The PDK used here is IHP SG13G2 with a modified .lib file: the timing, capacitance and power values were changed, while the .lef, .gds and wire RC files are unchanged. All results below are for the modified .lib, and differ from what the original PDK gives.

File: src/rtl/dsp_alu_pkg.sv
// Shared types and constants for the sail-core DSP-ALU slice.
`timescale 1ns/1ps
package dsp_alu_pkg;

  localparam int unsigned HALF_W = 32;

  localparam logic OP_ADD = 1'b0;
  localparam logic OP_SUB = 1'b1;

  typedef enum logic [1:0] {
    IDLE = 2'd0,
    LO   = 2'd1,
    HI   = 2'd2,
    DONE = 2'd3
  } state_t;

endpackage

File: src/rtl/add_half_step.sv
// One HALF_W-bit add/sub pass; B is inverted internally for subtraction.
`timescale 1ns/1ps
module add_half_step
  import dsp_alu_pkg::*;
#(
  parameter int unsigned W = HALF_W
) (
  input  logic [W-1:0] a,
  input  logic [W-1:0] b,
  input  logic         sub,
  input  logic         cin,
  output logic [W-1:0] sum,
  output logic         cout
);

  logic [W:0] full;

  always_comb begin
    full = {1'b0, a} + {1'b0, b ^ {W{sub}}} + {{W{1'b0}}, cin};
    sum  = full[W-1:0];
    cout = full[W];
  end

endmodule

File: src/rtl/dsp_add64_seq.sv
// Two-pass 64-bit add/sub sequencer with valid/ready on both sides.
`timescale 1ns/1ps
module dsp_add64_seq #(
  parameter int unsigned HALF_W = 32
) (
  input  logic                  clk,
  input  logic                  rst_n,
  input  logic                  flush,
  input  logic                  in_valid,
  output logic                  in_ready,
  input  logic [2*HALF_W-1:0]   op_a,
  input  logic [2*HALF_W-1:0]   op_b,
  input  logic                  is_sub,
  output logic                  out_valid,
  input  logic                  out_ready,
  output logic [2*HALF_W-1:0]   result,
  output logic                  carry_out,
  output logic                  overflow,
  output logic                  busy
);
  import dsp_alu_pkg::*;

  localparam int unsigned FULL_W = 2 * HALF_W;

  state_t              state_q, state_d;
  logic [FULL_W-1:0]   a_q, b_q;
  logic                sub_q;
  logic                c_mid_q;
  logic [FULL_W-1:0]   result_q;
  logic                carry_q;
  logic                ovf_q;

  logic                accept;
  logic                hi_pass;
  logic [HALF_W-1:0]   step_a, step_b, step_sum;
  logic                step_cin, step_cout;

  // flush wins over acceptance, so in_ready is masked by it
  assign in_ready  = (state_q == IDLE) && !flush;
  assign accept    = in_valid && in_ready;
  assign out_valid = (state_q == DONE);
  assign busy      = (state_q != IDLE);
  assign result    = result_q;
  assign carry_out = carry_q;
  assign overflow  = ovf_q;

  always_comb begin
    state_d = state_q;
    unique case (state_q)
      IDLE:    if (accept) state_d = LO;
      LO:      state_d = HI;
      HI:      state_d = DONE;
      DONE:    if (out_ready) state_d = IDLE;
      default: state_d = IDLE;
    endcase
    if (flush) state_d = IDLE;
  end

  // One adder serves both passes; the low pass takes sub as its carry-in
  always_comb begin
    hi_pass  = (state_q == HI);
    step_a   = hi_pass ? a_q[FULL_W-1:HALF_W] : a_q[HALF_W-1:0];
    step_b   = hi_pass ? b_q[FULL_W-1:HALF_W] : b_q[HALF_W-1:0];
    step_cin = hi_pass ? c_mid_q : sub_q;
  end

  add_half_step #(.W(HALF_W)) u_step (
    .a    (step_a),
    .b    (step_b),
    .sub  (sub_q),
    .cin  (step_cin),
    .sum  (step_sum),
    .cout (step_cout)
  );

  always_ff @(posedge clk or negedge rst_n) begin
    if (!rst_n) begin
      state_q  <= IDLE;
      a_q      <= '0;
      b_q      <= '0;
      sub_q    <= OP_ADD;
      c_mid_q  <= 1'b0;
      result_q <= '0;
      carry_q  <= 1'b0;
      ovf_q    <= 1'b0;
    end else begin
      state_q <= state_d;
      if (accept) begin
        a_q   <= op_a;
        b_q   <= op_b;
        sub_q <= is_sub;
      end
      if (!flush && state_q == LO) begin
        result_q[HALF_W-1:0] <= step_sum;
        c_mid_q              <= step_cout;
      end
      if (!flush && state_q == HI) begin
        result_q[FULL_W-1:HALF_W] <= step_sum;
        carry_q <= step_cout ^ sub_q;
        ovf_q   <= (a_q[FULL_W-1] == (b_q[FULL_W-1] ^ sub_q)) &&
                   (step_sum[HALF_W-1] != a_q[FULL_W-1]);
      end
    end
  end

endmodule

File: config.mk
export PLATFORM = ihp-sg13g2
export DESIGN_NAME = dsp_add64_seq
export DESIGN_NICKNAME = d
export VERILOG_FILES = /design/src/rtl/dsp_alu_pkg.sv /design/src/rtl/add_half_step.sv /design/src/rtl/dsp_add64_seq.sv
export SDC_FILE = /design/constraint.sdc
export NUM_CORES = 1
export LEC_CHECK = 0
export CAP_MARGIN = 0
export CORE_ASPECT_RATIO = 0.5
export CORE_MARGIN = 22
export CORE_UTILIZATION = 55
export DETAILED_ROUTE_END_ITERATION = 7
export DONT_BUFFER_PORTS = 1
export LIB_FILES = /design/modified/sg13g2_stdcell_typ_1p20V_25C.lib
export PLACE_DENSITY = 0.76
export SLEW_MARGIN = 20
export SYNTH_ARGS = -nofsm -noshare
export SYNTH_HDL_FRONTEND = slang
export SYNTH_HIERARCHICAL = 1
export SYNTH_SLANG_ARGS = --single-unit
File: constraint.sdc
create_clock -name clk -period 3.57 [get_ports clk]
set_input_delay 0.1785 -clock clk [delete_from_list [all_inputs] [get_ports clk]]
set_output_delay 0.1785 -clock clk [all_outputs]
set_load 0.005 [all_outputs]
File: ihp-sg13g2_excerpts/config.mk
# Excerpt of ihp-sg13g2/config.mk
# The design's config.mk overrides what is set with ?=.
export DONT_USE_CELLS += \
sg13g2_lgcp_1 \
sg13g2_sighold \
sg13g2_slgcp_1 \
sg13g2_dfrbp_2
export CORE_MARGIN ?= 17.5
export PLACE_DENSITY ?= 0.65
export MIN_ROUTING_LAYER    ?= Metal2
export MAX_ROUTING_LAYER    ?= Metal5
File: ihp-sg13g2_excerpts/tech.lef
# Excerpt of ihp-sg13g2/lef/sg13g2_tech.lef
LAYER Metal1
  TYPE ROUTING ;
  DIRECTION HORIZONTAL ;
  PITCH 0.42 ;
  WIDTH 0.16 ;
END Metal1
LAYER Metal2
  TYPE ROUTING ;
  DIRECTION VERTICAL ;
  PITCH 0.48 ;
  WIDTH 0.20 ;
END Metal2
LAYER Metal3
  TYPE ROUTING ;
  DIRECTION HORIZONTAL ;
  PITCH 0.42 ;
  WIDTH 0.20 ;
END Metal3
LAYER Metal4
  TYPE ROUTING ;
  DIRECTION VERTICAL ;
  PITCH 0.48 ;
  WIDTH 0.20 ;
END Metal4
LAYER Metal5
  TYPE ROUTING ;
  DIRECTION HORIZONTAL ;
  PITCH 0.42 ;
  WIDTH 0.20 ;
END Metal5
# Excerpt of ihp-sg13g2/lef/sg13g2_stdcell.lef
SITE CoreSite
  CLASS CORE ;
  SIZE 0.48 BY 3.78 ;
END CoreSite
File: ihp-sg13g2_excerpts/setRC.tcl
# Excerpt of ihp-sg13g2/setRC.tcl
# kohm/um and pF/um, for estimates until the routed wires are extracted.
set_layer_rc -layer Metal2 -resistance 2.53519E-03 -capacitance 1.69121E-04
set_layer_rc -layer Metal3 -resistance 1.54329E-03 -capacitance 1.82832E-04
set_layer_rc -layer Metal4 -resistance 6.31424E-04 -capacitance 1.66454E-04
set_layer_rc -layer Metal5 -resistance 6.84051E-04 -capacitance 8.57431E-05
set_wire_rc -signal -resistance 2.07259E-03 -capacitance 1.73072E-04
set_wire_rc -clock -resistance 2.48603E-03 -capacitance 1.44812E-04
File: ihp-sg13g2_excerpts/modified/cells.lib
/* Modified .lib (not the original IHP SG13G2 values) */
/* An excerpt, not the whole library; the values are the modified ones that the flow read. It holds,
   for a selection of cell families, the type with the most instances after synthesis of the first
   run. Some cells of the worst setup path after synthesis of the first run are included. Delay
   tables are given for some arcs of that path, cut to the rows and columns near its slews and
   loads. Where several tables fit an arc's edges, the slowest sets its delay; tables that set no
   delay on this path are left out. The other tables are samples, cut to their first index points.
   Everything else is left out. */
/* /design/modified/sg13g2_stdcell_typ_1p20V_25C.lib (modified) */
library (sg13g2_stdcell_typ_1p20V_25C) {
  delay_model : table_lookup;
  capacitive_load_unit (1,pf);
  leakage_power_unit : "1pW";
  time_unit : "1ns";
  voltage_unit : "1V";
  nom_voltage : 1.2;
  power_lut_template (POWER_7x7ds1) {
    variable_1 : input_transition_time;
    variable_2 : total_output_net_capacitance;
  }
  lu_table_template (TIMING_DELAY_7x7ds1) {
    variable_1 : input_net_transition;
    variable_2 : total_output_net_capacitance;
  }
  power_lut_template (passive_POWER_7x1ds1) {
    variable_1 : input_transition_time;
  }
  cell (sg13g2_a21oi_1) {
    area : 9.072;
    cell_leakage_power : 88.1473;
    pin (Y) {
      direction : "output";
      function : "!((A1*A2)+B1)";
      max_capacitance : 0.3;
    }
    pin (A1) {
      direction : "input";
      capacitance : 0.00280295;
    }
    pin (A2) {
      direction : "input";
      capacitance : 0.00283603;
    }
    pin (B1) {
      direction : "input";
      capacitance : 0.00267681;
    }
  }
  cell (sg13g2_a22oi_1) {
    area : 10.8486;
    pin (Y) {
      direction : "output";
      function : "!((A1*A2)+(B1*B2))";
      max_capacitance : 0.3;
      timing () {
        related_pin : "B2";
        timing_sense : negative_unate;
        timing_type : combinational;
        when : "(A1 * !A2)";
        cell_rise (TIMING_DELAY_7x7ds1) {
          index_1 ("0.0966, 0.174");
          index_2 ("0.001, 0.0234, 0.039");
          values ( \
            "0.0974322, 0.275149, 0.389951", \
            "0.119888, 0.317969, 0.433922" \
          );
        }
      }
    }
    pin (A1) {
      direction : "input";
      capacitance : 0.00288636;
    }
    pin (A2) {
      direction : "input";
      capacitance : 0.00287899;
    }
    pin (B1) {
      direction : "input";
      capacitance : 0.00282522;
    }
    pin (B2) {
      direction : "input";
      capacitance : 0.00280431;
    }
  }
  cell (sg13g2_and2_1) {
    area : 9.072;
    cell_leakage_power : 154.123;
    pin (X) {
      direction : "output";
      function : "(A*B)";
      max_capacitance : 0.3;
    }
    pin (A) {
      direction : "input";
      capacitance : 0.00312735;
    }
    pin (B) {
      direction : "input";
      capacitance : 0.00311943;
    }
  }
  cell (sg13g2_and4_1) {
    area : 14.5152;
    pin (X) {
      direction : "output";
      function : "(A*B*C*D)";
      max_capacitance : 0.3;
      timing () {
        related_pin : "A";
        timing_sense : positive_unate;
        timing_type : combinational;
        cell_fall (TIMING_DELAY_7x7ds1) {
          index_1 ("0.0186, 0.0966");
          index_2 ("0.001, 0.0234");
          values ( \
            "0.0514717, 0.0976325", \
            "0.0804198, 0.127633" \
          );
        }
      }
    }
    pin (A) {
      direction : "input";
      capacitance : 0.00291482;
    }
    pin (B) {
      direction : "input";
      capacitance : 0.00306982;
    }
    pin (C) {
      direction : "input";
      capacitance : 0.00306416;
    }
    pin (D) {
      direction : "input";
      capacitance : 0.00307395;
    }
  }
  cell (sg13g2_buf_16) {
    area : 45.36;
    pin (X) {
      direction : "output";
      function : "A";
      max_capacitance : 4.8;
      timing () {
        related_pin : "A";
        timing_sense : positive_unate;
        timing_type : combinational;
        cell_fall (TIMING_DELAY_7x7ds1) {
          index_1 ("0.0186, 0.0966");
          index_2 ("0.001, 0.3744");
          values ( \
            "0.0725913, 0.148994", \
            "0.115181, 0.193071" \
          );
        }
      }
    }
    pin (A) {
      direction : "input";
      capacitance : 0.0160269;
    }
  }
  cell (sg13g2_buf_2) {
    area : 9.072;
    cell_leakage_power : 112.558;
    pin (X) {
      direction : "output";
      function : "A";
      max_capacitance : 0.6;
    }
    pin (A) {
      direction : "input";
      capacitance : 0.0024621;
    }
  }
  cell (sg13g2_dfrbpq_1) {
    area : 48.9888;
    cell_leakage_power : 321.625;
    pin (Q) {
      direction : "output";
      function : "IQ";
      max_capacitance : 0.3;
      timing () {
        related_pin : "CLK";
        timing_sense : non_unate;
        timing_type : rising_edge;
        cell_rise (TIMING_DELAY_7x7ds1) {
          index_1 ("0.0186, 0.0966");
          index_2 ("0.001, 0.0234");
          values ( \
            "0.236031, 0.33455", \
            "0.292763, 0.39215" \
          );
        }
      }
    }
    pin (CLK) {
      direction : "input";
      capacitance : 0.00301895;
      internal_power () {
        rise_power (passive_POWER_7x1ds1) {
          index_1 ("0.0186, 0.0966, 0.174");
          values ( \
            "0.0180063, 0.0173766, 0.0174196" \
          );
        }
      }
    }
    pin (D) {
      direction : "input";
      capacitance : 0.00154739;
    }
    pin (RESET_B) {
      direction : "input";
      capacitance : 0.00554446;
    }
    ff (IQ,IQN) {
      clear : "RESET_B'";
      clocked_on : "CLK";
      next_state : "D";
    }
  }
  cell (sg13g2_inv_1) {
    area : 5.4432;
    cell_leakage_power : 48.5125;
    pin (Y) {
      direction : "output";
      function : "!(A)";
      max_capacitance : 0.3;
      timing () {
        related_pin : "A";
        timing_sense : negative_unate;
        timing_type : combinational;
        cell_rise (TIMING_DELAY_7x7ds1) {
          index_1 ("0.0186, 0.0966");
          index_2 ("0.001, 0.0234, 0.039");
          values ( \
            "0.0316696, 0.130741, 0.197331", \
            "0.0613434, 0.196164, 0.265407" \
          );
        }
      }
    }
    pin (A) {
      direction : "input";
      capacitance : 0.00309685;
    }
  }
  cell (sg13g2_mux2_1) {
    area : 18.144;
    cell_leakage_power : 137.95;
    pin (X) {
      direction : "output";
      function : "(!S*A0)+(S*A1)";
      max_capacitance : 0.3;
      timing () {
        related_pin : "A1";
        timing_sense : positive_unate;
        timing_type : combinational;
        cell_rise (TIMING_DELAY_7x7ds1) {
          index_1 ("0.0186, 0.0966");
          index_2 ("0.001, 0.0234");
          values ( \
            "0.0599215, 0.119217", \
            "0.0865728, 0.147194" \
          );
        }
      }
      internal_power () {
        related_pin : "S";
        rise_power (POWER_7x7ds1) {
          index_1 ("0.0186, 0.0966, 0.174");
          index_2 ("0.001, 0.0234, 0.039");
          values ( \
            "0.0154305, 0.0160775, 0.0161243", \
            "0.0152752, 0.0158894, 0.0159887", \
            "0.0152222, 0.015716, 0.0158208" \
          );
        }
      }
    }
    pin (A0) {
      direction : "input";
      capacitance : 0.00280836;
    }
    pin (A1) {
      direction : "input";
      capacitance : 0.00291346;
    }
    pin (S) {
      direction : "input";
      capacitance : 0.00510081;
    }
  }
  cell (sg13g2_nand2_1) {
    area : 7.2576;
    cell_leakage_power : 58.4968;
    pin (Y) {
      direction : "output";
      function : "!(A*B)";
      max_capacitance : 0.3;
    }
    pin (A) {
      direction : "input";
      capacitance : 0.00265506;
    }
    pin (B) {
      direction : "input";
      capacitance : 0.00273987;
    }
  }
  cell (sg13g2_nand2b_1) {
    area : 9.072;
    pin (Y) {
      direction : "output";
      function : "!(!A_N*B)";
      max_capacitance : 0.3;
      timing () {
        related_pin : "A_N";
        timing_sense : positive_unate;
        timing_type : combinational;
        cell_rise (TIMING_DELAY_7x7ds1) {
          index_1 ("0.0966, 0.174");
          index_2 ("0.001, 0.0234");
          values ( \
            "0.109365, 0.193901", \
            "0.136288, 0.221597" \
          );
        }
      }
    }
    pin (A_N) {
      direction : "input";
      capacitance : 0.00206281;
    }
    pin (B) {
      direction : "input";
      capacitance : 0.00278334;
    }
  }
  cell (sg13g2_nor2_1) {
    area : 7.2576;
    cell_leakage_power : 50.5833;
    pin (Y) {
      direction : "output";
      function : "!(A+B)";
      max_capacitance : 0.3;
    }
    pin (A) {
      direction : "input";
      capacitance : 0.00310149;
    }
    pin (B) {
      direction : "input";
      capacitance : 0.00297744;
    }
  }
  cell (sg13g2_nor2b_1) {
    area : 9.072;
    pin (Y) {
      direction : "output";
      function : "!(A+!B_N)";
      max_capacitance : 0.3;
      timing () {
        related_pin : "B_N";
        timing_sense : positive_unate;
        timing_type : combinational;
        cell_rise (TIMING_DELAY_7x7ds1) {
          index_1 ("0.0966, 0.174, 0.3294, 0.6408");
          index_2 ("0.001, 0.0234");
          values ( \
            "0.147601, 0.331779", \
            "0.177785, 0.362216", \
            "0.220724, 0.40627", \
            "0.279549, 0.469463" \
          );
        }
      }
    }
    pin (A) {
      direction : "input";
      capacitance : 0.00298195;
    }
    pin (B_N) {
      direction : "input";
      capacitance : 0.00231125;
    }
  }
  cell (sg13g2_o21ai_1) {
    area : 9.072;
    cell_leakage_power : 81.0496;
    pin (Y) {
      direction : "output";
      function : "!((A1+A2)*B1)";
      max_capacitance : 0.3;
      timing () {
        related_pin : "A2";
        timing_sense : negative_unate;
        timing_type : combinational;
        cell_rise (TIMING_DELAY_7x7ds1) {
          index_1 ("0.0186, 0.0966");
          index_2 ("0.001, 0.0234");
          values ( \
            "0.0859712, 0.318055", \
            "0.129209, 0.370428" \
          );
        }
      }
    }
    pin (A1) {
      direction : "input";
      capacitance : 0.00306811;
    }
    pin (A2) {
      direction : "input";
      capacitance : 0.00303995;
    }
    pin (B1) {
      direction : "input";
      capacitance : 0.00292076;
    }
  }
  cell (sg13g2_or2_1) {
    area : 9.072;
    cell_leakage_power : 65.4901;
    pin (X) {
      direction : "output";
      function : "(A+B)";
      max_capacitance : 0.3;
    }
    pin (A) {
      direction : "input";
      capacitance : 0.00207375;
    }
    pin (B) {
      direction : "input";
      capacitance : 0.00192958;
    }
  }
  cell (sg13g2_or4_1) {
    area : 14.5152;
    pin (X) {
      direction : "output";
      function : "(A+B+C+D)";
      max_capacitance : 0.3;
      timing () {
        related_pin : "A";
        timing_sense : positive_unate;
        timing_type : combinational;
        cell_fall (TIMING_DELAY_7x7ds1) {
          index_1 ("0.0186, 0.0966, 0.174, 0.3294");
          index_2 ("0.001, 0.0234");
          values ( \
            "0.268308, 0.39354", \
            "0.306014, 0.431217", \
            "0.333215, 0.459318", \
            "0.373789, 0.502993" \
          );
        }
      }
    }
    pin (A) {
      direction : "input";
      capacitance : 0.00217379;
    }
    pin (B) {
      direction : "input";
      capacitance : 0.00209761;
    }
    pin (C) {
      direction : "input";
      capacitance : 0.00207009;
    }
    pin (D) {
      direction : "input";
      capacitance : 0.00200112;
    }
  }
  cell (sg13g2_xnor2_1) {
    area : 14.5152;
    cell_leakage_power : 132.442;
    pin (Y) {
      direction : "output";
      function : "!(A^B)";
      max_capacitance : 0.3;
      timing () {
        related_pin : "A";
        timing_sense : non_unate;
        timing_type : combinational;
        cell_rise (TIMING_DELAY_7x7ds1) {
          index_1 ("0.0186, 0.0966");
          index_2 ("0.001, 0.0234, 0.039");
          values ( \
            "0.0484125, 0.165909, 0.245949", \
            "0.0729246, 0.194539, 0.274902" \
          );
        }
      }
      internal_power () {
        related_pin : "B";
        rise_power (POWER_7x7ds1) {
          index_1 ("0.0186, 0.0966, 0.174");
          index_2 ("0.001, 0.0234, 0.039");
          values ( \
            "0.0155911, 0.0155263, 0.0151726", \
            "0.0149302, 0.0152392, 0.0151641", \
            "0.0149412, 0.0152666, 0.0151588" \
          );
        }
      }
    }
    pin (A) {
      direction : "input";
      capacitance : 0.00607153;
    }
    pin (B) {
      direction : "input";
      capacitance : 0.00549537;
    }
  }
}
# results with the modified .lib
# Word level (Yosys, flattened, before mapping)
# Index checks and enable logic that the tools add are counted.
# Widths: inputs -> output; s select.
dict set report totals {
  inputBits 134
  regBits 198
  wordCells 37
}
dict set report op_classes {
  eq_ne 7
  n_reduce_logical 9
  muxes 7
  addsub 2
  bitwise 3
}
# op count
set ops {}
lappend ops {{$mux 32} 2}
lappend ops {{$add 32x32->33} 1}
lappend ops {{$add 33x1->33} 1}
lappend ops {{$xor 32x32->32} 1}
lappend ops {{$pmux 2 s4} 1}
lappend ops {{$mux 2} 3}
lappend ops {{$logic_and 1x1->1} 5}
lappend ops {{$eq 2x2->1 const B} 2}
lappend ops {{$ne 3x2->1 const B} 1}
lappend ops {{$ne 3x3->1 const B} 1}
lappend ops {{$eq 2x1->1 const B} 1}
lappend ops {{$logic_not 2->1} 1}
lappend ops {{$reduce_and 2->1} 1}
lappend ops {{$reduce_bool 2->1} 1}
lappend ops {{$xor 1x1->1} 2}
lappend ops {{$eq 1x1->1} 1}
lappend ops {{$logic_not 1->1} 1}
lappend ops {{$mux 1} 1}
lappend ops {{$ne 1x1->1} 1}

# Longest topological paths before layout
# Gate-level depths: netlist of the first run.
dict set report logic_depth {
  depth_word 7
  mapped_depth 22
  mapped_depth_nobuf 15
}

# Modules after synthesis
# The synthesis of the first run kept the hierarchy.
# module area_each_um2 cells_each instances
set modules_own_cells {}
lappend modules_own_cells {dsp_add64_seq 15362.5 509 1}
lappend modules_own_cells {add_half_step 6505.5 634 1}

# Worst setup path after synthesis of the first run
# OpenSTA, ideal clock, no wires.
dict set report synth_path {
  path_kind {register to register}
  from {reg state_q[0]}
  to {reg ovf_q (netlist: overflow)}
  required_time_ns 3.395
  path_slack_ns 0.072
  arrival_ns 3.322
  stages_incl_launch_ff 21
  path_cell_list {dfrbpq_1 > nand2b_1 > buf_1 > buf_2 > buf_2 > mux2_1 > buf_16 > nor2b_2 > o21ai_1 > a221oi_1 > or4_1 > o21ai_1 > a221oi_1 > a22oi_1 > o21ai_1 > buf_2 > and4_1 > nor4_2 > nor2b_1 > mux2_1 > mux2_1}
}
# element line_no
set synth_lines {}
lappend synth_lines {{start, declared} dsp_add64_seq.sv:25} ;# state_t state_q, state_d;
lappend synth_lines {{start signal, assigned} dsp_add64_seq.sv:87} ;# state_q <= state_d;
lappend synth_lines {{$eq 2x2->1} dsp_add64_seq.sv:61} ;# hi_pass = (state_q == HI);
lappend synth_lines {{$mux 32} dsp_add64_seq.sv:62} ;# step_a = hi_pass ? a_q[FULL_W-1:HALF_W] : a_q[HALF_W-1:0];
lappend synth_lines {{via step_a[9]} dsp_add64_seq.sv:35} ;# logic [HALF_W-1:0] step_a, step_b, step_sum;
lappend synth_lines {{$add 32x32->33} add_half_step.sv:19} ;# full = {1'b0, a} + {1'b0, b ^ {W{sub}}} + {{W{1'b0}}, cin};
lappend synth_lines {{$add 33x1->33} add_half_step.sv:19}
lappend synth_lines {{via step_sum[31]} dsp_add64_seq.sv:35}
lappend synth_lines {{$ne 1x1->1} dsp_add64_seq.sv:101} ;# (step_sum[HALF_W-1] != a_q[FULL_W-1]);
lappend synth_lines {{$logic_and 1x1->1} dsp_add64_seq.sv:100} ;# ovf_q <= (a_q[FULL_W-1] == (b_q[FULL_W-1] ^ sub_q)) &&
lappend synth_lines {{end signal, assigned} dsp_add64_seq.sv:100}
lappend synth_lines {{end, declared} dsp_add64_seq.sv:31} ;# logic ovf_q;
# The timed path passes the listed nets, and every way through them passes these cells.
# A chain may end at the register's enable or synchronous reset.

# Worst setup path in the final report of the first run
# Ends and elaborated chain as after synthesis.

# Use of the excerpt's cells after synthesis of the first run
# lib_cell count total_area_um2
set synth_cells_by_type {}
lappend synth_cells_by_type {mux2_1 266 4826.3}
lappend synth_cells_by_type {dfrbpq_1 198 9699.8}
lappend synth_cells_by_type {xnor2_1 67 972.5}
lappend synth_cells_by_type {o21ai_1 62 562.5}
lappend synth_cells_by_type {a21oi_1 59 535.2}
lappend synth_cells_by_type {nand2_1 51 370.1}
lappend synth_cells_by_type {nor2_1 50 362.9}
lappend synth_cells_by_type {buf_2 33 299.4}
lappend synth_cells_by_type {inv_1 31 168.7}
lappend synth_cells_by_type {nand2b_1 26 235.9}
lappend synth_cells_by_type {nor2b_1 26 235.9}
lappend synth_cells_by_type {a22oi_1 24 260.4}
lappend synth_cells_by_type {and2_1 22 199.6}
lappend synth_cells_by_type {or2_1 18 163.3}
lappend synth_cells_by_type {buf_16 12 544.3}
lappend synth_cells_by_type {or4_1 4 58.1}
lappend synth_cells_by_type {and4_1 3 43.5}
lappend synth_cells_by_type {{types not in the excerpt (20)} 191 2329.7}
lappend synth_cells_by_type {{all cells} 1143 21868.1}

# Cell delays on the worst setup path before layout of the first run
# OpenSTA, ideal clock, no wires.
dict set report synth_path_start {
  path_kind {register to register}
  launch_clock_arrival_ns 0.0000
}
# lib_cell pins edge_in_out input_transition_ns output_load_pF arc_delay_ns out_arrival_ns
set synth_path_arcs {}
lappend synth_path_arcs {dfrbpq_1 {CLK to Q} {rise to rise} 0.0000 0.0162 0.2894 0.2894}
lappend synth_path_arcs {nand2b_1 {A_N to Y} {rise to rise} 0.1143 0.0022 0.1199 0.4093}
lappend synth_path_arcs {buf_1 {A to X} {rise to rise} 0.0325 0.0077 0.0866 0.4959}
lappend synth_path_arcs {buf_2 {A to X} {rise to rise} 0.0482 0.0382 0.1468 0.6427}
lappend synth_path_arcs {buf_2 {A to X} {rise to rise} 0.1010 0.0515 0.1987 0.8413}
lappend synth_path_arcs {mux2_1 {S to X} {rise to fall} 0.1310 0.0158 0.1822 1.0235}
lappend synth_path_arcs {buf_16 {A to X} {fall to fall} 0.0578 0.0246 0.0989 1.1224}
lappend synth_path_arcs {nor2b_2 {B_N to Y} {fall to fall} 0.0252 0.0029 0.1059 1.2283}
lappend synth_path_arcs {o21ai_1 {A2 to Y} {fall to rise} 0.0332 0.0115 0.2034 1.4316}
lappend synth_path_arcs {a221oi_1 {B2 to Y} {rise to fall} 0.2187 0.0052 0.1674 1.5990}
lappend synth_path_arcs {or4_1 {A to X} {fall to fall} 0.1202 0.0057 0.3404 1.9394}
lappend synth_path_arcs {o21ai_1 {A2 to Y} {fall to rise} 0.0735 0.0027 0.1347 2.0741}
lappend synth_path_arcs {a221oi_1 {B1 to Y} {rise to fall} 0.1052 0.0081 0.1442 2.2183}
lappend synth_path_arcs {a22oi_1 {B2 to Y} {fall to rise} 0.1484 0.0110 0.1983 2.4166}
lappend synth_path_arcs {o21ai_1 {B1 to Y} {rise to fall} 0.1762 0.0024 0.1047 2.5213}
lappend synth_path_arcs {buf_2 {A to X} {fall to fall} 0.0797 0.0200 0.1327 2.6540}
lappend synth_path_arcs {and4_1 {A to X} {fall to fall} 0.0514 0.0058 0.0738 2.7278}
lappend synth_path_arcs {nor4_2 {B to Y} {fall to rise} 0.0272 0.0113 0.2395 2.9674}
lappend synth_path_arcs {nor2b_1 {B_N to Y} {rise to rise} 0.2197 0.0030 0.2065 3.1739}
lappend synth_path_arcs {mux2_1 {A1 to X} {rise to rise} 0.0733 0.0030 0.0839 3.2578}
lappend synth_path_arcs {mux2_1 {A1 to X} {rise to rise} 0.0274 0.0015 0.0644 3.3221}
dict set report synth_capture {
  arrival_ns 3.3221
  required_time_ns 3.3945
  path_slack_ns 0.0724
}

# results with the modified .lib
==> summary.md, run 1 <==
| Metric | Value |
|---|---|
| Clock Sinks | `198` |
| Critical Path Source Type | `flop` |
| Final max-slew violation count | `0` |
| Cell Rows | `37` |
| GR Util All Layers | `0.106` |
| Num tapcells | `0` |
| CP Class | `flop to flop` |
| Synth cell types | `37` |
| Largest cells by area after synthesis | `dfrbpq_1 44%, mux2_1 22%, xnor2_1 4.4%` |
| WP data required | `3.73 ns` |
| Max H-tree Level | `5` |
| CP endpoint kind | `flop` |
| Die Span Y | `185 um` |
| Failing checks | `fanout limit` |
| Synth cell count leaders | `266 x mux2_1, 198 x dfrbpq_1, 67 x xnor2_1` |
| 1st-iter DRT viols | `650` |
| Port Buffers | `0` |
| Final Setup Violations | `0` |
| Largest net degree at the start of global routing | `199` |
| R2R Path End | `overflow$_DFFE_PN0P_` |
| Global-route wire length before repair | `73.0 mm` |
| Initial antenna violation count | `0` |
| Total gr overflow | `0` |
| R2R setup slack | `0.009 ns` |
| Ys Warns | `4` |
| DP Area | `21400 sq um` |
| Max-fanout violation count | `1` |
| CTS root buf | `buf_16` |
| Slew @ Worst Pin | `0.677 ns` |
| Critical R2R Launch | `state_q[0]$_DFFE_PN0P_` |
| CTS buffer count | `49` |
| Slew HR | `0.730` |
| Final Hold Vio Count | `0` |
| Cell area after synthesis | `21900 sq um` |
| RePlAce Congestion | `0.543` |
| CTS tree | `built` |
| Pwr per Cell Area | `615 nW/um^2` |
| DRC errors left | `0` |
| Proportion of layout cells with a drive suffix above 1 | `0.0874` |
| CTS clk-pin slew, worst paths | `0.03 ns` |
| Crit path max fanout | `6` |
| Power share of the sequential group | `0.423` |
| ANT cells | `0` |
| Top routing layer used | `Metal5` |
| Wl on Metal2 | `26.0 mm` |
| Via Count | `9789` |
| F_max | `281 MHz` |
| Clock latency on the worst-skew pair | `0.34 ns` |
| Internal Pwr Total | `13.0 mW` |
| RSZ-0062 raised after global routing | `true` |
| ANT nets after route | `0` |
| Final worst-path cycle share | `0.998` |
| Post-Layout Cell Count | `1419` |
| Most used DFF post-synth | `dfrbpq_1` |
| CORE AREA | `39400 sq um` |
| Synth Net Count | `1277` |
| LEAKAGE | `774 nW` |
| Sequential-to-total area share from yosys stat | `0.444` |
| Die Footprint | `60300 sq um` |
| Classification of the worst-slack hold path | `input pin to async pin` |
| Cells after Synth | `1143` |
| Cell taking the most area after synthesis | `dfrbpq_1` |
| Post-layout util | `0.672` |
| Fin Clk Skew | `0.00626 ns` |
| Count leader, synth | `mux2_1` |
| Via density | `6.90` |
| Critical path data arrival time | `3.72 ns` |
| Syn avg cell area | `19.1 sq um` |
| Starting density of the core | `0.555` |
| DP Cell Count | `1171` |
| Switching Share | `0.200` |
| Post-route minimum period | `3.56 ns` |
| Clock tree buffer depth | `3` |
| Net load switching power | `3.26 mW` |
| Finished Cell Area | `26500 sq um` |
| Routed WL per cell | `35.4 um` |
| Vias in the first global route | `9527` |
| Worst r2r path cells | `21` |
| Dpl hpwl | `35.6 mm` |
| Max cap viols | `0` |
| Share of the synthesized area in the top cell type | `0.444` |
| Wire length on Metal3 | `21.9 mm` |
| Die X | `326 um` |
| Area Growth Syn to Fin | `21.2%` |
| Clock share of power | `0.274` |
| Comb pwr share | `0.303` |
| Synth Register Bits | `198` |
| Pre-antenna DRT Iters | `5` |
| Worst ir drop on vdd | `0.0131 V` |
| Metal4 wire length | `2.32 mm` |
| Outcome | `complete, but fails checks` |
| NumNets Final | `1549` |
| Total routed wirelength | `50.3 mm` |
| Ports | `203` |
| Layout filler cell count | `1622` |
==> cells in the final DEF (no fill, tap or decap), drive strengths merged, types with 5 or more instances in the layout <==
cell,count
xnor2,67
a22oi,24
a221oi,17
nor4,10
nand2,51
nor2b,29
mux2,266
nor3,22
o21ai,62
a21oi,61
a21o,12
inv,40
buf,230
nand2b,26
or2,18
and3,5
dlygate4sd3,131
and2,22
nor2,50
dfrbpq,198
xor2,29
nand3,27
or3,9
==> layout make-up <==
cell class | count | area, sq um | area share
Timing Repair Buffer | 312 | 3630 | 0.137
Clock buffer | 49 | 2220 | 0.0839
Sequential cell | 198 | 9700 | 0.366
Inverter | 34 | 198 | 0.00746
Clock inverter | 6 | 32.7 | 0.00123
Multi-Input combinational cell | 820 | 10700 | 0.404
==> cells by family (layout without fill, tap and decap cells) <==
family                 count (synthesis)  count (layout)  share of synthesized area
AND/OR/NAND/NOR                      282             282                      0.117
multiplexers                         266             266                      0.221
flip-flops                           198             198                      0.444
AO/OA/AOI/OAI                        176             176                     0.0817
buffers and inverters                125             401                     0.0731
XOR/XNOR                              96              96                     0.0637
==> stage by stage <==
step                hold slack [ns]  worst slack (ns)  TNS (ns)  total power, mW
floorplan                     0.256            0.0724         0             10.4
global placement              0.271           -0.0204   -0.0204             11.1
detailed placement            0.268            -0.154     -1.12             11.3
CTS                          0.0114          0.000968         0             15.9
global route                 0.0211            -0.223     -2.19             16.8
finish                      0.00876           0.00890         0             16.3
==> power by group through the flow <==
stage | combinational, mW | clock, mW | sequential, mW
global placement | 4.19 | 0 | 6.93
CTS | 4.57 | 4.46 | 6.91
detailed placement | 4.32 | 0 | 6.94
finish | 4.94 | 4.46 | 6.90
floorplan | 3.65 | 0 | 6.73
global route | 5.28 | 4.56 | 6.98
==> how the worst max path moves through the flow <==
stage | startpoint | endpoint | slack, ns
2_1_floorplan | state_q[0]$_DFFE_PN0P_ | overflow$_DFFE_PN0P_ | 0.07
3_3_place_gp | state_q[0]$_DFFE_PN0P_ | overflow$_DFFE_PN0P_ | -0.02
3_5_place_dp | state_q[0]$_DFFE_PN0P_ | result[24]$_DFFE_PN0P_ | -0.15
4_1_cts | state_q[0]$_DFFE_PN0P_ | overflow$_DFFE_PN0P_ | 0.001
5_1_grt | state_q[0]$_DFFE_PN0P_ | overflow$_DFFE_PN0P_ | -0.22
6_report | state_q[0]$_DFFE_PN0P_ | overflow$_DFFE_PN0P_ | 0.009
==> sequential cells by signal, summed over array words and instances, names as in the netlist <==
name / cells
sub_q: 1
result: 64
b_q: 64
state_q: 2
overflow: 1
carry_out: 1
a_q: 64
c_mid_q: 1
==> what timing repair did <==
item                                    CTS  global route
hold buffers                            131             0
gates resized for setup                   3            43
setup buffers                            21            45
endpoints found under the setup margin   21            32
endpoints found under the hold margin   131             0
pin swaps                                 6            46
==> metal layers <==
metal / GRT usage / vias up
Metal1: - / 4704
Metal2: 0.263 / 4633
Metal3: 0.169 / 448
Metal4: 0.00372 / 4
Metal5: 0.0000563 / -
==> worst max-delay path, cell delays in order, from the launching register on <==
cell	delay [ns]
dfrbpq_1	0.26
nand2b_1	0.14
buf_8	0.13
buf_8	0.09
mux2_2	0.13
nor2b_2	0.12
o21ai_1	0.23
buf_1	0.16
a221oi_1	0.13
or4_1	0.35
o21ai_1	0.18
a221oi_1	0.21
a22oi_1	0.17
buf_2	0.15
o21ai_1	0.12
buf_2	0.15
and4_1	0.07
nor4_2	0.22
buf_2	0.15
nor2b_1	0.05
mux2_1	0.09
mux2_1	0.09
No activity file was read; power rests on OpenSTA's default activity.
==> run 2, diff against run 1 <==
--- a/config.mk
+++ b/config.mk
@@ -5,6 +5,7 @@
 export SDC_FILE = /design/constraint.sdc
 export NUM_CORES = 1
 export LEC_CHECK = 0
+export ABC_AREA = 1
 export CAP_MARGIN = 0
 export CORE_ASPECT_RATIO = 0.5
 export CORE_MARGIN = 22
# results with the modified .lib
==> run 2 against run 1 <==
Effect of this change: the run ends with hold timing, fanout limit unresolved; synthesized cell count down 14%; critical endpoint is now carry_out$_DFFE_PN0P_; die area down 12%; worst hold slack worse by 0.060 ns; clock skew up 0.0044 ns; register-to-register slack better by 0.05 ns.
==> summary.md, run 2 <==
| Metric | Value |
|---|---|
| Critical Path Source Type | `flop` |
| WP data required | `3.78 ns (+0.05 ns)` |
| Max-fanout violation count | `1 (unchanged)` |
| Failing checks | `hold timing, fanout limit` |
| Metal4 wire length | `1.06 mm (-54%)` |
| ANT cells | `0 (unchanged)` |
| Fin Clk Skew | `0.0106 ns (+0.00437 ns)` |
| Proportion of layout cells with a drive suffix above 1 | `0.0983 (+0.0109)` |
| Classification of the worst-slack hold path | `input pin to async pin` |
| Pre-antenna DRT Iters | `4 (-1)` |
| Via density | `6.09 (-12%)` |
| Global-route wire length before repair | `57.2 mm (-22%)` |
| Most common cell after layout, fill and taps aside | `dfrbpq_1` |
| Die Footprint | `52800 sq um (-12%)` |
| Sequential-to-total area share from yosys stat | `0.523 (+0.0792)` |
| Final max-slew violation count | `0 (unchanged)` |
| Die X | `304 um (-6.8%)` |
| Commonest cells after routing, fill and taps aside | `197 x dfrbpq_1, 194 x mux2_1, 133 x dlygate4sd3_1` |
| Ports | `203 (unchanged)` |
| Post-layout util | `0.675 (+0.00291)` |
| Synth Register Bits | `198 (unchanged)` |
| Worst ir drop on vdd | `0.00936 V (-29%)` |
| 1st-iter DRT viols | `376 (-42%)` |
| Cell Rows | `34 (-8.1%)` |
| Largest cells by area after synthesis | `dfrbpq_1 52%, mux2_1 19%, nand2_1 5.2%` |
| Synth cell count leaders | `198 x dfrbpq_1, 194 x mux2_1, 134 x nand2_1` |
| Max cap viols | `0 (unchanged)` |
| Final worst-path cycle share | `0.984 (-0.0139)` |
| Final Setup Violations | `0 (unchanged)` |
| CTS tree | `built` |
| Slew @ Worst Pin | `0.633 ns (-0.0439 ns)` |
| Cells after Synth | `987 (-14%)` |
| LEAKAGE | `639 nW (-17%)` |
| Wl on Metal2 | `23.9 mm (-8.4%)` |
| RePlAce Congestion | `0.500 (-8.0%)` |
| Port Buffers | `0 (unchanged)` |
| Total routed wirelength | `37.3 mm (-26%)` |
| Cell area after synthesis | `18600 sq um (-15%)` |
| GR Util All Layers | `0.0923 (-0.0136)` |
| Synth Net Count | `1121 (-12%)` |
| Routed WL per cell | `30.1 um (-15%)` |
| Via Count | `7558 (-23%)` |
| Most used cell, CP | `nand2_2` |
| NumNets Final | `1371 (-11%)` |
| Vias in the first global route | `7840 (-18%)` |
| Count leader, synth | `dfrbpq_1` |
| Clock tree buffer depth | `3 (unchanged)` |
| Outcome | `complete, but fails checks` |
| Slew HR | `0.747 (+0.0175)` |
| Most used DFF post-synth | `dfrbpq_1` |
| CTS buffer count | `49 (unchanged)` |
| Crit path max fanout | `8 (+2)` |
| Final Hold Vio Count | `17 (+17)` |
| ANT nets after route | `0 (unchanged)` |
| Share of the synthesized area in the top cell type | `0.523 (+0.0792)` |
| Initial antenna violation count | `0 (unchanged)` |
| CTS clk-pin slew, worst paths | `0.03 ns (about the same)` |
| Die Span Y | `174 um (-6.0%)` |
| Wire length on Metal3 | `12.4 mm (-43%)` |
| Largest net degree at the start of global routing | `199 (unchanged)` |
| Hold_ws | `-0.0510 ns (-0.0597 ns)` |
| Sum of negative setup slack | `0 ns (unchanged)` |
| CP Class | `flop to flop` |
| Total gr overflow | `0 (unchanged)` |
| Num tapcells | `0 (unchanged)` |
| RSZ-0062 raised after global routing | `true` |
| DRC errors left | `0 (unchanged)` |
| Max H-tree Level | `5 (unchanged)` |
| CTS root buf | `buf_8` |
| Post-route minimum period | `3.51 ns (-0.0497 ns)` |
| Slowest cell on crit path | `dfrbpq_2` |
| Critical path data arrival time | `3.72 ns (about the same)` |
| Starting density of the core | `0.556 (+0.00104)` |
| Worst r2r path cells | `35 (+67%)` |
| Cell taking the most area after synthesis | `dfrbpq_1` |
| Pwr per Cell Area | `638 nW/um^2 (+3.8%)` |
| CP endpoint kind | `flop` |
| Clock Sinks | `198 (unchanged)` |
| Dpl hpwl | `26.2 mm (-26%)` |
| Ys Warns | `4 (unchanged)` |
| CORE AREA | `33400 sq um (-15%)` |
| Clock latency on the worst-skew pair | `0.43 ns (+0.09 ns)` |
| Area Growth Syn to Fin | `21.5%` |
| Crit path largest cell delay | `0.28 ns (-0.07 ns)` |
| Synth cell types | `28 (-24%)` |
| F_max | `285 MHz (+1.4%)` |
| Syn avg cell area | `18.8 sq um (-1.7%)` |
[run 2: cell families (layout without fill, tap and decap cells)]
group,Yosys count,after routing,synth area share
simple gates,269,269,0.116
compound gates,101,101,0.0505
buf+inv,157,411,0.0681
xor+xnor,68,68,0.0532
mux,194,194,0.190
flops,198,198,0.523
[run 2: what timing repair did]
| item | 4_1_cts | 5_1_grt |
|---|---|---|
| setup buffers | 19 | 23 |
| setup endpoints to repair | 10 | 25 |
| pin swaps | 3 | 26 |
| endpoints found under the hold margin | 131 | 0 |
| hold buffers | 133 | 0 |
| gates cloned | 0 | 0 |
| gates resized for setup | 10 | 21 |
[run 2: power by group]
part / internal [mW] / switching [mW]
Clock: 2.45 / 0.706
Combinational: 2.54 / 1.75
Sequential: 6.58 / 0.359
[run 2: worst paths after layout]
path,start,to,slack (ns)
min,rst_n,result[60]$_DFFE_PN0P_,-0.05
max,state_q[0]$_DFFE_PN0P_,carry_out$_DFFE_PN0P_,0.06
min reg2reg,a_q[48]$_DFFE_PN0P_,a_q[48]$_DFFE_PN0P_,0.41
min in group clk,flush,overflow$_DFFE_PN0P_,0.03
max in group asynchronous,rst_n,result[61]$_DFFE_PN0P_,3.39
max reg2reg,state_q[0]$_DFFE_PN0P_,carry_out$_DFFE_PN0P_,0.06
[run 2: cell type report]
class                   count  area [sq um]
fillers                  1421         10800
flip-flops and latches    198          9700
multi-input cells         632          7650
repair buffers            243          3010
clock buffers              49          1500
inverters                 113           640
clock inverters             6          32.7
[run 2: through the flow]
step | power [mW] | setup WS (ns) | cell area (sq um) | std cells | hold WS (ns)
floorplan | 9.99 | 0.0301 | 18600 | 987 | 0.311
global placement | 10.6 | -0.0396 | 18500 | 1017 | 0.312
global route | 14.9 | -0.327 | 22500 | 1241 | 0.0184
finish | 14.4 | 0.0586 | 22500 | 1241 | -0.0510
CTS | 14.1 | 0.00768 | 22400 | 1224 | 0.0142
detailed placement | 10.7 | -0.184 | 18500 | 1017 | 0.312
[run 2: critical path, delay by kind of cell (launching register included)]
family                 cells  cell delay (ns)
AND/OR/NAND/NOR           26             2.15
AO/OA/AOI/OAI              2             0.23
multiplexers               1             0.12
flip-flops                 1             0.28
XOR/XNOR                   2             0.20
buffers and inverters      4             0.36
[run 2: routing by layer]
layer | share of wire | global-route usage | vias up
Metal2 | 0.64 | 0.274 | 3532
Metal1 | - | - | 3860
Metal3 | 0.33 | 0.113 | 166
Metal4 | 0.028 | 0.00114 | 0
Metal5 | 0 | 0 | -
==> run 3, diff against run 2 <==
--- a/config.mk
+++ b/config.mk
@@ -7,13 +7,15 @@
 export LEC_CHECK = 0
 export ABC_AREA = 1
 export CAP_MARGIN = 0
+export CELL_PAD_IN_SITES_DETAIL_PLACEMENT = 0
+export CELL_PAD_IN_SITES_GLOBAL_PLACEMENT = 1
 export CORE_ASPECT_RATIO = 0.5
 export CORE_MARGIN = 22
-export CORE_UTILIZATION = 55
+export CORE_UTILIZATION = 46
 export DETAILED_ROUTE_END_ITERATION = 7
 export DONT_BUFFER_PORTS = 1
 export LIB_FILES = /design/modified/sg13g2_stdcell_typ_1p20V_25C.lib
-export PLACE_DENSITY = 0.76
+export PLACE_DENSITY = 0.78
 export SLEW_MARGIN = 20
 export SYNTH_ARGS = -nofsm -noshare
 export SYNTH_HDL_FRONTEND = slang
# results with the modified .lib
==> run 3 against run 2 <==
Effect of this change: first-iteration DRC count grew 1.9%; sequential power is essentially flat; clock-buffer cell count is the same; fmax grew 2.2%; die area grew 16%; cell count shrank 1.6%; the flow finishes with violations (fanout limit); critical endpoint is now overflow$_DFFE_PN0P_; worst setup slack gained 0.074 ns; flip-flop and latch count is the same; via count shrank 5.3%; register-to-register slack gained 0.07 ns; sequential share of layout area shrank 1.0 points; non-clock buffer count shrank 20.
==> summary.md, run 3 (synthesized netlist as in run 2, its figures left out) <==
| Metric | Value |
|---|---|
| CTS clk-pin slew, worst paths | `0.03 ns (about the same)` |
| CTS root buf | `buf_16` |
| Outcome | `complete, but fails checks` |
| Clock tree buffer depth | `3 (unchanged)` |
| Max H-tree Level | `5 (unchanged)` |
| Crit path max fanout | `4 (-4)` |
| Most used cell, CP | `nand2_2` |
| LEAKAGE | `916 nW (+43%)` |
| Cell Rows | `37 (+8.8%)` |
| DRC errors left | `0 (unchanged)` |
| Kind of cell adding the most delay to the critical path | `simple AND/OR/NAND/NOR gates` |
| CP endpoint kind | `flop` |
| F_max | `291 MHz (+2.2%)` |
| CTS buffer count | `49 (unchanged)` |
| Worst slack at placement | `-0.0265 ns (+0.157 ns)` |
| NumNets Final | `1351 (-1.5%)` |
| Post-Layout Cell Count | `1221 (-1.6%)` |
| Commonest cells after routing, fill and taps aside | `197 x dfrbpq_1, 194 x mux2_1, 130 x dlygate4sd3_1` |
| Final Setup Violations | `0 (unchanged)` |
| ANT cells | `0 (unchanged)` |
| Critical Path Source Type | `flop` |
| Proportion of layout cells with a drive suffix above 1 | `0.0958 (-0.00248)` |
| Final worst-path cycle share | `0.963 (-0.0208)` |
| Dpl hpwl | `26.5 mm (+1.4%)` |
| Final Power | `15.5 mW (+7.4%)` |
| Final Hold Vio Count | `0 (-17)` |
| Total routed wirelength | `36.8 mm (-1.5%)` |
| Area Growth Syn to Fin | `24.4%` |
| Routed WL per cell | `30.1 um (+0.14%)` |
| Via density | `5.86 (-3.7%)` |
| Critical path data arrival time | `3.59 ns (-0.13 ns)` |
| Pwr per Cell Area | `669 nW/um^2 (+4.9%)` |
| Max cap viols | `0 (unchanged)` |
| ANT nets after route | `0 (unchanged)` |
| DP Area | `18500 sq um (+0.39%)` |
| GR Util All Layers | `0.0800 (-0.0124)` |
| Worst Path Buf+Inv | `3 (-1)` |
| Final max-slew violation count | `0 (unchanged)` |
| Slew @ Worst Pin | `0.807 ns (+0.173 ns)` |
| Initial antenna violation count | `0 (unchanged)` |
| Die X | `328 um (+8.0%)` |
| Clock Sinks | `198 (unchanged)` |
| Slew HR | `0.678 (-0.0691)` |
| Die Footprint | `61000 sq um (+16%)` |
| Via Count | `7160 (-5.3%)` |
| Classification of the worst-slack hold path | `input pin to async pin` |
| Ports | `203 (unchanged)` |
| Port Buffers | `0 (unchanged)` |
| RePlAce Congestion | `0.521 (+4.3%)` |
| Post-route minimum period | `3.44 ns (-0.0742 ns)` |
| Failing checks | `fanout limit` |
| Num tapcells | `0 (unchanged)` |
| Clock latency on the worst-skew pair | `0.34 ns (-0.09 ns)` |
| WP data required | `3.72 ns (-0.06 ns)` |
| Vias in the first global route | `7764 (-0.97%)` |
| Slowest cell on crit path | `dfrbpq_2` |
| 1st-iter DRT viols | `383 (+1.9%)` |
| RSZ-0062 raised after global routing | `true` |
| Die Span Y | `186 um (+7.0%)` |
| Worst ir drop on vdd | `0.0183 V (+95%)` |
| Pre-antenna DRT Iters | `4 (unchanged)` |
| Global-route wire length before repair | `55.8 mm (-2.3%)` |
| CP Class | `flop to flop` |
| Most common cell after layout, fill and taps aside | `dfrbpq_1` |
| Largest net degree at the start of global routing | `199 (unchanged)` |
| Starting density of the core | `0.468 (-0.0883)` |
| Max-fanout violation count | `1 (unchanged)` |
| Fin Clk Skew | `0.00650 ns (-0.00413 ns)` |
| Hold_ws | `0.00194 ns (+0.0529 ns)` |
| Crit path largest cell delay | `0.28 ns (about the same)` |
| CTS tree | `built` |
| DP Cell Count | `1023 (+0.59%)` |
| Finished Cell Area | `23100 sq um (+2.4%)` |
| Sum of negative setup slack | `0 ns (unchanged)` |
| Total gr overflow | `0 (unchanged)` |
| Final WS setup | `0.133 ns (+0.0742 ns)` |
| CORE AREA | `39700 sq um (+19%)` |
| Post-layout util | `0.582 (-0.0934)` |
==> run 3: cell types whose count changed in the layout (fill, tap and decap cells not counted), moves of 3 or more <==
cell	previous run	this run
buf_16	16	49
inv_1	105	109
inv_2	14	10
dlygate4sd3_1	133	130
buf_1	102	84
buf_8	34	3
==> run 3: repair_timing <==
item	4_1_cts	5_1_grt
hold buffers	130	0
gates resized for setup	1	23
pin swaps	0	15
endpoints found under the hold margin	130	0
setup endpoints to repair	2	21
setup buffers	0	13
==> run 3: cell type report <==
class                           instances  area, sq um
Inverter                              113          633
Clock buffer                           49         2220
Clock inverter                          6         32.7
Timing Repair Buffer                  223         2860
Multi-Input combinational cell        632         7640
Fill cell                            1944        16600
Sequential cell                       198         9700
==> run 3: final timing paths <==
check	from	endpoint	slack, ns	cells past startpoint
max	state_q[0]$_DFFE_PN0P_	overflow$_DFFE_PN0P_	0.13	37
min	rst_n	b_q[58]$_DFFE_PN0P_	0.002	0
max reg2reg	state_q[0]$_DFFE_PN0P_	overflow$_DFFE_PN0P_	0.13	37
min reg2reg	a_q[47]$_DFFE_PN0P_	a_q[47]$_DFFE_PN0P_	0.40	1
max in group asynchronous	rst_n	result[7]$_DFFE_PN0P_	3.40	0
min in group clk	flush	state_q[0]$_DFFE_PN0P_	0.05	3
==> run 3: worst reg2reg max path, delay by kind of cell, from the launching register on <==
kind / cells / stage delay [ns]
mux: 1 / 0.14
flops: 1 / 0.28
buf+inv: 3 / 0.23
compound gates: 1 / 0.15
simple gates: 30 / 2.23
xor+xnor: 2 / 0.22
==> run 3: per-layer routing <==
layer	up-vias	track usage	wire [um]	part of all wire
Metal5	-	0	0	0
Metal3	75	0.111	13400	0.37
Metal4	0	0.000289	437	0.012
Metal1	3825	-	-	-
Metal2	3260	0.223	22900	0.62
==> run 3: where the power goes <==
group / internal (mW) / switching, mW / total [mW]
Clock: 3.65 / 0.792 / 4.44
Sequential: 6.59 / 0.345 / 6.93
Combinational: 2.42 / 1.66 / 4.08
